`config.mk`:
```
export PLATFORM = ihp-sg13g2
export DESIGN_NAME = mips_bus_core_flat
export DESIGN_NICKNAME = d
export VERILOG_FILES = /design/src/rtl/mips_bus_if.sv /design/src/rtl/mips_bus_core.sv /design/src/flat_wrapper.sv
export SDC_FILE = /design/constraint.sdc
export NUM_CORES = 2
export LEC_CHECK = 0
export ABC_CLOCK_PERIOD_IN_PS = 4400
export BUFFER_PORTS_ARGS = -buffer_cell sg13g2_buf_2
export CAP_MARGIN = 40
export CORE_ASPECT_RATIO = 0.6
export CORE_MARGIN = 20
export CORE_UTILIZATION = 55
export CTS_CLUSTER_DIAMETER = 150
export DETAILED_ROUTE_END_ITERATION = 10
export PLACE_DENSITY = 0.72
export SETUP_SLACK_MARGIN = 0.1
export SLEW_MARGIN = 25
export SYNTH_ARGS = -nofsm -noshare
export SYNTH_HDL_FRONTEND = slang
export SYNTH_SLANG_ARGS = --single-unit
export TNS_END_PERCENT = 1
```
`constraint.sdc`:
```
create_clock -name clk -period 4.4 [get_ports clk]
set_input_delay 0.44 -clock clk [delete_from_list [all_inputs] [get_ports clk]]
set_output_delay 0.44 -clock clk [all_outputs]
set_load 0.005 [all_outputs]
```
`src/rtl/mips_bus_if.sv`:
```
// Shared Avalon-style memory bus between the CPU (master) and memory (slave).
// One bus carries both instruction fetches and data accesses.
interface mips_bus_if;
  logic [31:0] address;
  logic        write;
  logic        read;
  logic        waitrequest;
  logic [31:0] writedata;
  logic [3:0]  byteenable;
  logic [31:0] readdata;

  modport master (
    output address, write, read, writedata, byteenable,
    input  waitrequest, readdata
  );

  modport slave (
    input  address, write, read, writedata, byteenable,
    output waitrequest, readdata
  );
endinterface

```
`src/rtl/mips_bus_core.sv`:
```
// Multicycle MIPS-I subset CPU on a single shared memory bus, with branch delay slots.
// Execution halts when the program transfers control to address 0.
module mips_bus_core (
  input  logic        clk,
  input  logic        reset,
  output logic        active,
  output logic [31:0] register_v0,
  mips_bus_if.master  bus
);

  typedef enum logic [2:0] {
    S_FETCH  = 3'd0,
    S_EXEC   = 3'd1,
    S_MEM    = 3'd2,
    S_WB     = 3'd3,
    S_HALTED = 3'd4
  } state_t;

  localparam logic [31:0] RESET_VECTOR = 32'hBFC0_0000;

  state_t      state_r, state_n;
  logic [31:0] pc_r, pc_n;
  logic [31:0] npc_r, npc_n;
  logic [31:0] ir_r, ir_n;
  logic [1:0]  ea_lo_r, ea_lo_n;
  logic [31:0] address_r, address_n;
  logic        read_r, read_n;
  logic        write_r, write_n;
  logic [31:0] writedata_r, writedata_n;
  logic [3:0]  byteenable_r, byteenable_n;
  logic        active_r, active_n;
  logic [31:0] gpr_r [0:31];

  // The instruction sits on readdata during EXEC and in IR afterwards.
  logic [31:0] instr_s;
  logic [5:0]  op_s, funct_s;
  logic [4:0]  rs_s, rt_s, rd_s, shamt_s;
  logic [15:0] imm_s;
  logic [31:0] rs_val_s, rt_val_s, simm_s, zimm_s;
  logic [31:0] pc_plus4_s, link_s, branch_target_s, jump_target_s, ea_s;

  assign instr_s         = (state_r == S_EXEC) ? bus.readdata : ir_r;
  assign op_s            = instr_s[31:26];
  assign rs_s            = instr_s[25:21];
  assign rt_s            = instr_s[20:16];
  assign rd_s            = instr_s[15:11];
  assign shamt_s         = instr_s[10:6];
  assign funct_s         = instr_s[5:0];
  assign imm_s           = instr_s[15:0];
  assign rs_val_s        = gpr_r[rs_s];
  assign rt_val_s        = gpr_r[rt_s];
  assign simm_s          = {{16{imm_s[15]}}, imm_s};
  assign zimm_s          = {16'd0, imm_s};
  assign pc_plus4_s      = pc_r + 32'd4;
  assign link_s          = pc_r + 32'd8;
  assign branch_target_s = pc_plus4_s + {simm_s[29:0], 2'b00};
  assign jump_target_s   = {pc_plus4_s[31:28], instr_s[25:0], 2'b00};
  assign ea_s            = rs_val_s + simm_s;

  assign bus.address    = address_r;
  assign bus.read       = read_r;
  assign bus.write      = write_r;
  assign bus.writedata  = writedata_r;
  assign bus.byteenable = byteenable_r;
  assign active         = active_r;
  assign register_v0    = gpr_r[2];

  logic        exec_wb_en_s;
  logic [4:0]  exec_wb_addr_s;
  logic [31:0] exec_result_s;
  logic        taken_s;
  logic [31:0] target_s;
  logic        is_load_s, is_store_s;

  // Decode and execute the instruction presented in EXEC.
  always_comb begin
    exec_wb_en_s   = 1'b0;
    exec_wb_addr_s = rd_s;
    exec_result_s  = 32'd0;
    taken_s        = 1'b0;
    target_s       = branch_target_s;
    is_load_s      = 1'b0;
    is_store_s     = 1'b0;
    case (op_s)
      6'h00: begin
        exec_wb_en_s = 1'b1;
        case (funct_s)
          6'h00: exec_result_s = rt_val_s << shamt_s;
          6'h02: exec_result_s = rt_val_s >> shamt_s;
          6'h03: exec_result_s = 32'($signed(rt_val_s) >>> shamt_s);
          6'h04: exec_result_s = rt_val_s << rs_val_s[4:0];
          6'h06: exec_result_s = rt_val_s >> rs_val_s[4:0];
          6'h07: exec_result_s = 32'($signed(rt_val_s) >>> rs_val_s[4:0]);
          6'h08: begin
            exec_wb_en_s = 1'b0;
            taken_s      = 1'b1;
            target_s     = rs_val_s;
          end
          6'h09: begin
            taken_s       = 1'b1;
            target_s      = rs_val_s;
            exec_result_s = link_s;
          end
          6'h21: exec_result_s = rs_val_s + rt_val_s;
          6'h23: exec_result_s = rs_val_s - rt_val_s;
          6'h24: exec_result_s = rs_val_s & rt_val_s;
          6'h25: exec_result_s = rs_val_s | rt_val_s;
          6'h26: exec_result_s = rs_val_s ^ rt_val_s;
          6'h2A: exec_result_s = {31'd0, $signed(rs_val_s) < $signed(rt_val_s)};
          6'h2B: exec_result_s = {31'd0, rs_val_s < rt_val_s};
          default: exec_wb_en_s = 1'b0;
        endcase
      end
      6'h01: begin
        case (rt_s)
          5'h00:   taken_s = rs_val_s[31];
          5'h01:   taken_s = ~rs_val_s[31];
          default: taken_s = 1'b0;
        endcase
      end
      6'h02: begin
        taken_s  = 1'b1;
        target_s = jump_target_s;
      end
      6'h03: begin
        taken_s        = 1'b1;
        target_s       = jump_target_s;
        exec_wb_en_s   = 1'b1;
        exec_wb_addr_s = 5'd31;
        exec_result_s  = link_s;
      end
      6'h04: taken_s = (rs_val_s == rt_val_s);
      6'h05: taken_s = (rs_val_s != rt_val_s);
      6'h06: taken_s = rs_val_s[31] | (rs_val_s == 32'd0);
      6'h07: taken_s = ~rs_val_s[31] & (rs_val_s != 32'd0);
      6'h09, 6'h0A, 6'h0B, 6'h0C, 6'h0D, 6'h0E, 6'h0F: begin
        exec_wb_en_s   = 1'b1;
        exec_wb_addr_s = rt_s;
        case (op_s)
          6'h09:   exec_result_s = rs_val_s + simm_s;
          6'h0A:   exec_result_s = {31'd0, $signed(rs_val_s) < $signed(simm_s)};
          6'h0B:   exec_result_s = {31'd0, rs_val_s < simm_s};
          6'h0C:   exec_result_s = rs_val_s & zimm_s;
          6'h0D:   exec_result_s = rs_val_s | zimm_s;
          6'h0E:   exec_result_s = rs_val_s ^ zimm_s;
          default: exec_result_s = {imm_s, 16'd0};
        endcase
      end
      6'h20, 6'h21, 6'h23, 6'h24, 6'h25: is_load_s  = 1'b1;
      6'h28, 6'h29, 6'h2B:               is_store_s = 1'b1;
      default: exec_wb_en_s = 1'b0;
    endcase
  end

  logic [31:0] store_data_s;
  logic [3:0]  store_be_s;

  // Replicate sub-word store data across lanes and pick the lane enables.
  always_comb begin
    store_data_s = rt_val_s;
    store_be_s   = 4'hF;
    case (op_s[1:0])
      2'b00: begin
        store_data_s = {4{rt_val_s[7:0]}};
        store_be_s   = 4'b0001 << ea_s[1:0];
      end
      2'b01: begin
        store_data_s = {2{rt_val_s[15:0]}};
        store_be_s   = ea_s[1] ? 4'hC : 4'h3;
      end
      default: begin
        store_data_s = rt_val_s;
        store_be_s   = 4'hF;
      end
    endcase
  end

  logic [7:0]  load_byte_s;
  logic [15:0] load_half_s;
  logic [31:0] load_data_s;

  // Select and extend the addressed lane(s) of returned load data.
  always_comb begin
    case (ea_lo_r)
      2'd0:    load_byte_s = bus.readdata[7:0];
      2'd1:    load_byte_s = bus.readdata[15:8];
      2'd2:    load_byte_s = bus.readdata[23:16];
      default: load_byte_s = bus.readdata[31:24];
    endcase
    load_half_s = ea_lo_r[1] ? bus.readdata[31:16] : bus.readdata[15:0];
    case (op_s)
      6'h20:   load_data_s = {{24{load_byte_s[7]}}, load_byte_s};
      6'h24:   load_data_s = {24'd0, load_byte_s};
      6'h21:   load_data_s = {{16{load_half_s[15]}}, load_half_s};
      6'h25:   load_data_s = {16'd0, load_half_s};
      default: load_data_s = bus.readdata;
    endcase
  end

  logic        wb_en_s;
  logic [4:0]  wb_addr_s;
  logic [31:0] wb_data_s;
  logic [31:0] resume_pc_s;

  // Next-state, bus request and writeback selection.
  always_comb begin
    state_n      = state_r;
    pc_n         = pc_r;
    npc_n        = npc_r;
    ir_n         = ir_r;
    ea_lo_n      = ea_lo_r;
    address_n    = address_r;
    read_n       = read_r;
    write_n      = write_r;
    writedata_n  = writedata_r;
    byteenable_n = byteenable_r;
    active_n     = active_r;
    wb_en_s      = 1'b0;
    wb_addr_s    = 5'd0;
    wb_data_s    = 32'd0;
    resume_pc_s  = pc_r;
    case (state_r)
      S_FETCH: begin
        if (read_r && !bus.waitrequest) begin
          state_n = S_EXEC;
          read_n  = 1'b0;
        end else begin
          read_n       = 1'b1;
          address_n    = pc_r;
          byteenable_n = 4'hF;
        end
      end
      S_EXEC: begin
        ir_n      = bus.readdata;
        pc_n      = npc_r;
        npc_n     = taken_s ? target_s : npc_r + 32'd4;
        wb_en_s   = exec_wb_en_s;
        wb_addr_s = exec_wb_addr_s;
        wb_data_s = exec_result_s;
        if (is_load_s || is_store_s) begin
          state_n      = S_MEM;
          ea_lo_n      = ea_s[1:0];
          address_n    = {ea_s[31:2], 2'b00};
          read_n       = is_load_s;
          write_n      = is_store_s;
          writedata_n  = store_data_s;
          byteenable_n = is_store_s ? store_be_s : 4'hF;
        end else begin
          resume_pc_s = npc_r;
          state_n     = S_FETCH;
        end
      end
      S_MEM: begin
        if (!bus.waitrequest) begin
          read_n  = 1'b0;
          write_n = 1'b0;
          state_n = read_r ? S_WB : S_FETCH;
        end else begin
          state_n = S_MEM;
        end
      end
      S_WB: begin
        wb_en_s   = 1'b1;
        wb_addr_s = rt_s;
        wb_data_s = load_data_s;
        state_n   = S_FETCH;
      end
      S_HALTED: begin
        active_n = 1'b0;
        read_n   = 1'b0;
        write_n  = 1'b0;
      end
      default: state_n = S_HALTED;
    endcase

    // Every return to FETCH checks for the halt address first.
    if (state_n == S_FETCH && state_r != S_FETCH) begin
      if (resume_pc_s == 32'd0) begin
        state_n  = S_HALTED;
        active_n = 1'b0;
        read_n   = 1'b0;
        write_n  = 1'b0;
      end else begin
        read_n       = 1'b1;
        write_n      = 1'b0;
        address_n    = resume_pc_s;
        byteenable_n = 4'hF;
      end
    end else begin
      active_n = active_n;
    end
  end

  // Control and bus output registers.
  always_ff @(posedge clk) begin
    if (reset) begin
      state_r      <= S_FETCH;
      pc_r         <= RESET_VECTOR;
      npc_r        <= RESET_VECTOR + 32'd4;
      ir_r         <= 32'd0;
      ea_lo_r      <= 2'd0;
      address_r    <= RESET_VECTOR;
      read_r       <= 1'b0;
      write_r      <= 1'b0;
      writedata_r  <= 32'd0;
      byteenable_r <= 4'hF;
      active_r     <= 1'b1;
    end else begin
      state_r      <= state_n;
      pc_r         <= pc_n;
      npc_r        <= npc_n;
      ir_r         <= ir_n;
      ea_lo_r      <= ea_lo_n;
      address_r    <= address_n;
      read_r       <= read_n;
      write_r      <= write_n;
      writedata_r  <= writedata_n;
      byteenable_r <= byteenable_n;
      active_r     <= active_n;
    end
  end

  // Register file; $0 is never written so it always reads zero.
  always_ff @(posedge clk) begin
    if (reset) begin
      for (int i = 0; i < 32; i++) begin
        gpr_r[i] <= 32'd0;
      end
    end else if (wb_en_s && (wb_addr_s != 5'd0)) begin
      gpr_r[wb_addr_s] <= wb_data_s;
    end else begin
      gpr_r[0] <= 32'd0;
    end
  end

endmodule

```
`src/flat_wrapper.sv`:
```
// flat-port wrapper written by rule: the top's interface ports become plain ports
module mips_bus_core_flat 
  (clk, reset, active, register_v0, bus_address, bus_write, bus_read, bus_writedata, bus_byteenable, bus_waitrequest, bus_readdata);
  mips_bus_if bus_i ();
  input  logic clk;
  input  logic reset;
  output logic active;
  output logic [31:0] register_v0;
  output wire logic [$bits(bus_i.address)-1:0] bus_address;
  output wire logic [$bits(bus_i.write)-1:0] bus_write;
  output wire logic [$bits(bus_i.read)-1:0] bus_read;
  output wire logic [$bits(bus_i.writedata)-1:0] bus_writedata;
  output wire logic [$bits(bus_i.byteenable)-1:0] bus_byteenable;
  input wire logic [$bits(bus_i.waitrequest)-1:0] bus_waitrequest;
  input wire logic [$bits(bus_i.readdata)-1:0] bus_readdata;
  assign bus_address = bus_i.address;
  assign bus_write = bus_i.write;
  assign bus_read = bus_i.read;
  assign bus_writedata = bus_i.writedata;
  assign bus_byteenable = bus_i.byteenable;
  assign bus_i.waitrequest = bus_waitrequest;
  assign bus_i.readdata = bus_readdata;
  mips_bus_core u_core (.clk(clk), .reset(reset), .active(active), .register_v0(register_v0), .bus(bus_i));
endmodule
```
== Word-level counts from Yosys, hierarchy flattened ==
Memories as Yosys holds them, arrays and structs flattened.
Cells that the tools add are included.
Word-level totals
  register bits after elaboration: 172
  bits in writable memories: 1024
  input bits: 35
  output and inout bits: 103
  logic and storage cells: 188
  memories: 1
Cells by class
  add/subtract/negate cells: 7
  $lt $le $gt $ge: 4
  equal/unequal tests: 50
  shift operators: 7
  mux-type cells: 67
  bitwise logic cells: 10
  reduce and logical (&&, ||, !) cells: 31
Memories
  u_core.gpr_r: words 32, bits a word 32, read ports 3, clocked after memory_dff 0, wr ports 32, line mips_bus_core.sv:32  | logic [31:0] gpr_r [0:31];
Operators with widths (count)
  32-bit one-hot mux with 14 select lines: 1
  32-bit two-way mux: 11
  32-bit one-hot mux with 2 select lines: 4
  32-bit one-hot mux with 6 select lines: 1
  32-bit one-hot mux with 4 select lines: 1
  32-bit adder: 3
  32-bit < comparator: 3
  32-bit one-hot mux with 3 select lines: 1
  6-bit == test, second input constant: 15
  32-bit by 3-bit adder with 32-bit output, second input constant: 2
  32-bit logical NOT: 2
  32-bit by 5-bit << shifter with 32-bit output: 2
  32-bit by 5-bit >> shifter with 32-bit output: 2
  32-bit by 5-bit >>> shifter with 32-bit output: 2
  6-bit by 4-bit == test with 1-bit output, second input constant: 9
  6-bit by 3-bit == test with 1-bit output, second input constant: 7
  32-bit by 4-bit adder with 32-bit output, second input constant: 1
  32-bit by 16-bit AND with 32-bit output: 1
  32-bit AND: 1
  32-bit == test: 1
  32-bit by 16-bit < comparator with 1-bit output: 1
  32-bit inequality test: 1
  32-bit by 16-bit bitwise OR with 32-bit output: 1
  32-bit bitwise OR: 1
  51 further kinds: 102

== Longest topological paths before layout ==
  depth after elaboration: 13
  depth in mapped cells: 36
  depth with buffers taken out: 20

== Worst setup path before layout ==
OpenSTA, ideal clock, no wires.
  path type: input-to-reg
  start: in bus_readdata[17]
  end: reg u_core.npc_r[28]
  library setup time: 0.121 ns
  data arrival time: 3.659 ns
  data required time: 4.279 ns
  path slack: 0.620 ns
  cell stages on the path: 32
  path buffers: 13
  cell sequence: buf_4 inv_1 nor3_1 buf_8 nor2_2 buf_8 buf_8 buf_8 buf_16 buf_16 buf_4 mux4_1 mux4_1 mux2_1 buf_1 or3_1 buf_1 a221oi_1 buf_1 nand4_1 or4_1 a22oi_1 xnor2_1 and4_1 nor3_1 buf_4 and2_1 buf_2 nand2b_1 o21ai_1 nor3_1 or3_1
On the way
  longest elaborated chain between the ends: 5
  elaborated cells between the ends (all ways): 9
  classes of those cells: eq/ne (3); mux (4); reduce/logical (1); memory (1)
Ends and longest elaborated chain
  start: declaration: line flat_wrapper.sv:15  | input wire logic [$bits(bus_i.readdata)-1:0] bus_readdata;
  32-bit two-way mux (*)
  memory read 32 x 32 bit, or another cell as far along
  32-bit == test, or another cell as far along: line mips_bus_core.sv:132  | 6'h04: taken_s = (rs_val_s == rt_val_s);
  1-bit one-hot mux with 7 select lines (*): line mips_bus_core.sv:84  | case (op_s)
  32-bit two-way mux (*): line mips_bus_core.sv:236  | npc_n = taken_s ? target_s : npc_r + 32'd4;
  end signal: assignment: line mips_bus_core.sv:299  | npc_r <= RESET_VECTOR + 32'd4;
  end signal: assignment: line mips_bus_core.sv:311  | npc_r <= npc_n;
  end: declaration: line mips_bus_core.sv:23  | logic [31:0] npc_r, npc_n;
Every way passes the cells marked *; elsewhere a longest branch is shown, timed or not.
A chain may end at the register's enable or synchronous reset.

==> summary.txt <==
Detailed routing
  • Iteration-0 DRC Markers: ~13000
  • # DRC: 0
  • Pre-antenna DRT Iters: 6
  • Via count: 106000
  • Via density: 7.46
  • Mean routed wirelength per cell: approximately 45 microns
  • Wirelength, routed: 637000 microns
  • Post-detailed-route count of antenna-violating nets: 0

CTS
  • TritonCTS clock tree: built
  • H-tree depth: 5
  • Number of hold buffers added after cts: 0
  • Clk Latency, worst-skew pair: 0.46 ns
  • Num CTS Buffers: ~200
  • Clock tree buffer depth: 4
  • # clock sinks: 1164
  • Clk slew on worst S/H paths: 0.03 ns
  • Clk root buf: buf_16

Timing
  • Final WS setup: -0.492 ns
  • Hold_ws: roughly 0.27 ns
  • Tmin final: 4.89 ns
  • Final hold vios: 0
  • RSZ-0062 raised after global routing: true
  • FMAX: around 200 MHz
  • Rel. slew slack: 77.3%
  • Max-fanout violation count: 4
  • Max-slew violations: 0
  • Setup-failing EPs final: 870
  • Final period util: 111%
  • Clk_skew: ~0.028 ns
  • Worst Max-Slew Pin Slew: 0.570 ns

Power and ir drop
  • Sw Share: 22.3%
  • Leak Pwr: 7360 nW
  • Internal: 0.0233 W
  • PwrDens: 148 nW/um^2
  • Sequential power share: 47.9%
  • Comb pwr share: around 17%
  • Worst vdd ir: between 7 and 8 mV
  • Sw Pwr: 0.00669 W
  • Power share of the clock group: 35.6%

Setup path
  • CP Launch Type: flip-flop
  • WS Path Type: flip-flop to flip-flop
  • Reg-to-reg slack, setup: -0.49 ns
  • Maximum fanout along the worst path: 7
  • R2R cell count: 31
  • Crit. End Element: flip-flop
  • CP startpoint: u_core.state_r[2]
  • Crit path required time: 4.72 ns
  • Crit path DAT: 5.21 ns
  • Reg-to-Reg End: u_core.gpr_r[14][29]
  • Max stage delay on crit path: 0.46 ns
  • R2R Path Start: u_core.state_r[2]
  • CP max-delay cell: nand4_1

Yosys
  • Syn Inst Count: 11000
  • Area fraction of the dominant cell type after synthesis: between 30% and 40%
  • Most common cell in the netlist: o21ai_1
  • Area contributors post-synth: dfrbpq_1, mux4_1, o21ai_1, nand3_1, mux2_1
  • Post-synthesis cell area: 166000 sq um
  • Ys Warns: 1
  • Synth area leader: dfrbpq_1
  • Library cells used by synthesis: 43
  • Syn avg cell area: between 15 and 20 sq um
  • Sequential cell area fraction in the yosys report: 34.4%
  • #FFs+latches synth: 1164
  • Main flop type after synthesis: dfrbpq_1
  • Post-synth top cells: o21ai_1, dfrbpq_1, nand2_1

Global routing
  • Vias in the first global route: 98600
  • Largest net degree at the start of global routing: 17
  • Gr usage total: 22.4%
  • Initial antenna violation count: 1
  • First-pass GRT wire length: roughly 870000 microns
  • Grt total ovfl: 0

Run status
  • Failing checks: fanout limit, setup timing
  • Status: complete, but fails checks

Placement
  • Routability congestion estimate: roughly 0.88
  • Post-DP HPWL: 522000 microns
  • Post-Place Cell Area: 190000 sq um
  • PortBufs: 137
  • Placed cells: between 10000 and 15000

Die
  • Die ar.: 348000 sq um
  • Die span in y: 465 microns
  • I/O pin cnt: 138
  • Row cnt: around 110
  • Chip Width: 748 microns
  • Starting Density: 55.7%
  • TAP cells: 0
  • CORE AREA: 297000 sq um

Worst hold path
  • Hold Path Stages: 3
  • Hold EP: u_core.ir_r[31]
  • Hold Path Class: input port to flip-flop
  • Hold Startpoint: bus_readdata[31]

Run
  • Max-Cap Viols: 0

Cells and area
  • Fin area: approximately 200000 sq um
  • FILL cells: 14000
  • Layout net count: 14100
  • Multi-input combinational cell area: 89100 sq um
  • Register area: 57000 sq um
  • Area grow syn2layout: 22.4%
  • Post-route insts no fill: 14100
  • Share of layout cells above drive strength 1: between 10% and 20%
per-stage QoR:
step	setup WS, ns	util, %	setup TNS (ns)	total power, W
after floorplan	0.620	-	0	0.0171
after global placement	-0.799	63.8	-431.23	0.0188
after detailed placement	-1.24	63.8	-692.93	0.0189
after CTS	-0.211	67.7	-51.81	0.0294
after global routing	-0.629	68.2	-321.84	0.0303
final	-0.492	68.2	-238.28	0.0300
critical path, delay by kind of cell (launching register included):
family                 cells  cell delay (ns)
multiplexers               1             0.24
flip-flops                 1             0.20
AO/OA/AOI/OAI              7             1.08
AND/OR/NAND/NOR            9             1.18
buffers and inverters     14             2.05
power by group through the flow:
stage | clock [W] | combinational [W] | sequential (W)
after global placement | 0 | 0.00435 | 0.0145
after global routing | 0.0109 | 0.00499 | 0.0143
final | 0.0107 | 0.00494 | 0.0144
after CTS | 0.0105 | 0.00455 | 0.0144
after floorplan | 0 | 0.00263 | 0.0145
after detailed placement | 0 | 0.00442 | 0.0145
registers in the layout, summed over array words and instances (netlist names):
register and cells:
u_core.ir_r 32, u_core.npc_r 32, u_core.gpr_r 992, u_core.bus.writedata 32, u_core.pc_r 32, u_core.bus.address 32
u_core.bus.byteenable 4, u_core.active 1, u_core.ea_lo_r 2, u_core.bus.write 1, u_core.state_r 3, u_core.bus.read 1
layout by cell type (no fill, tap or decap), types with 10 or more instances in the layout:
master,netlist,final
and3_1,115,115
buf_8,158,407
nor2_1,797,784
nor2b_1,109,109
buf_4,223,306
nand3b_1,44,44
a21oi_1,578,552
nand2_1,967,943
a221oi_1,349,349
nor2_2,7,20
a21oi_2,15,41
and4_1,43,37
and2_1,173,163
mux4_1,377,377
buf_1,909,1960
xnor2_1,152,152
buf_2,370,695
antennanp,0,23
or4_1,23,23
nand4_1,124,124
nand2_2,8,32
nor4_1,76,66
mux2_1,406,399
a21o_1,238,232
nand2b_1,113,112
and2_2,0,10
dfrbpq_1,1164,1161
or3_1,46,45
nor4_2,16,26
tiehi,1,1164
nor3_2,8,23
xor2_1,45,45
o21ai_1,1383,1383
nor3_1,272,257
buf_16,23,249
nand3_1,937,937
a22oi_1,312,312
or2_1,69,68
inv_1,364,364
timing repair:
item	4_1_cts	5_1_grt
resized for setup	229	188
setup buffers	97	36
setup endpoints to repair	1042	1042
pin swaps	104	197
worst max path at each step:
stage	endpoint	slack, ns	cells past startpoint
2_1_floorplan	u_core.npc_r[28]	0.62	32
3_3_place_gp	u_core.npc_r[25]	-0.80	31
3_5_place_dp	u_core.npc_r[16]	-1.24	31
4_1_cts	u_core.gpr_r[7][18]	-0.21	35
5_1_grt	u_core.gpr_r[18][31]	-0.63	34
6_report	u_core.gpr_r[14][29]	-0.49	31
layer usage:
metal | global-route usage, % | up-vias | share of wire [%] | routed length [microns]
Metal1 | - | 45400 | - | -
Metal2 | 40.2 | 48300 | 33 | 213000
Metal3 | 40.7 | 9921 | 48 | 303000
Metal4 | 3.01 | 2038 | 11 | 70300
Metal5 | 5.29 | - | 7.9 | 50100
final cells by class:
class                      count  area share [%]
antenna                       23          0.0618
sequential                  1164            28.2
timing repair buffer        3407            17.9
tie                         1164            4.17
clock inverter                 1         0.00269
clock buffer                 210            4.69
multi-input combinational   7807            44.0
inverter                     370            1.01
logic make-up after synthesis:
family,Yosys count,share of synthesized area [%]
mux,783,13.1
simple gates,3951,20.8
flops,1164,34.4
compound gates,2876,17.8
buf+inv,2053,12.1
other cells,1,0.00438
xor+xnor,197,1.73
(Power assumes the default switching activity.)
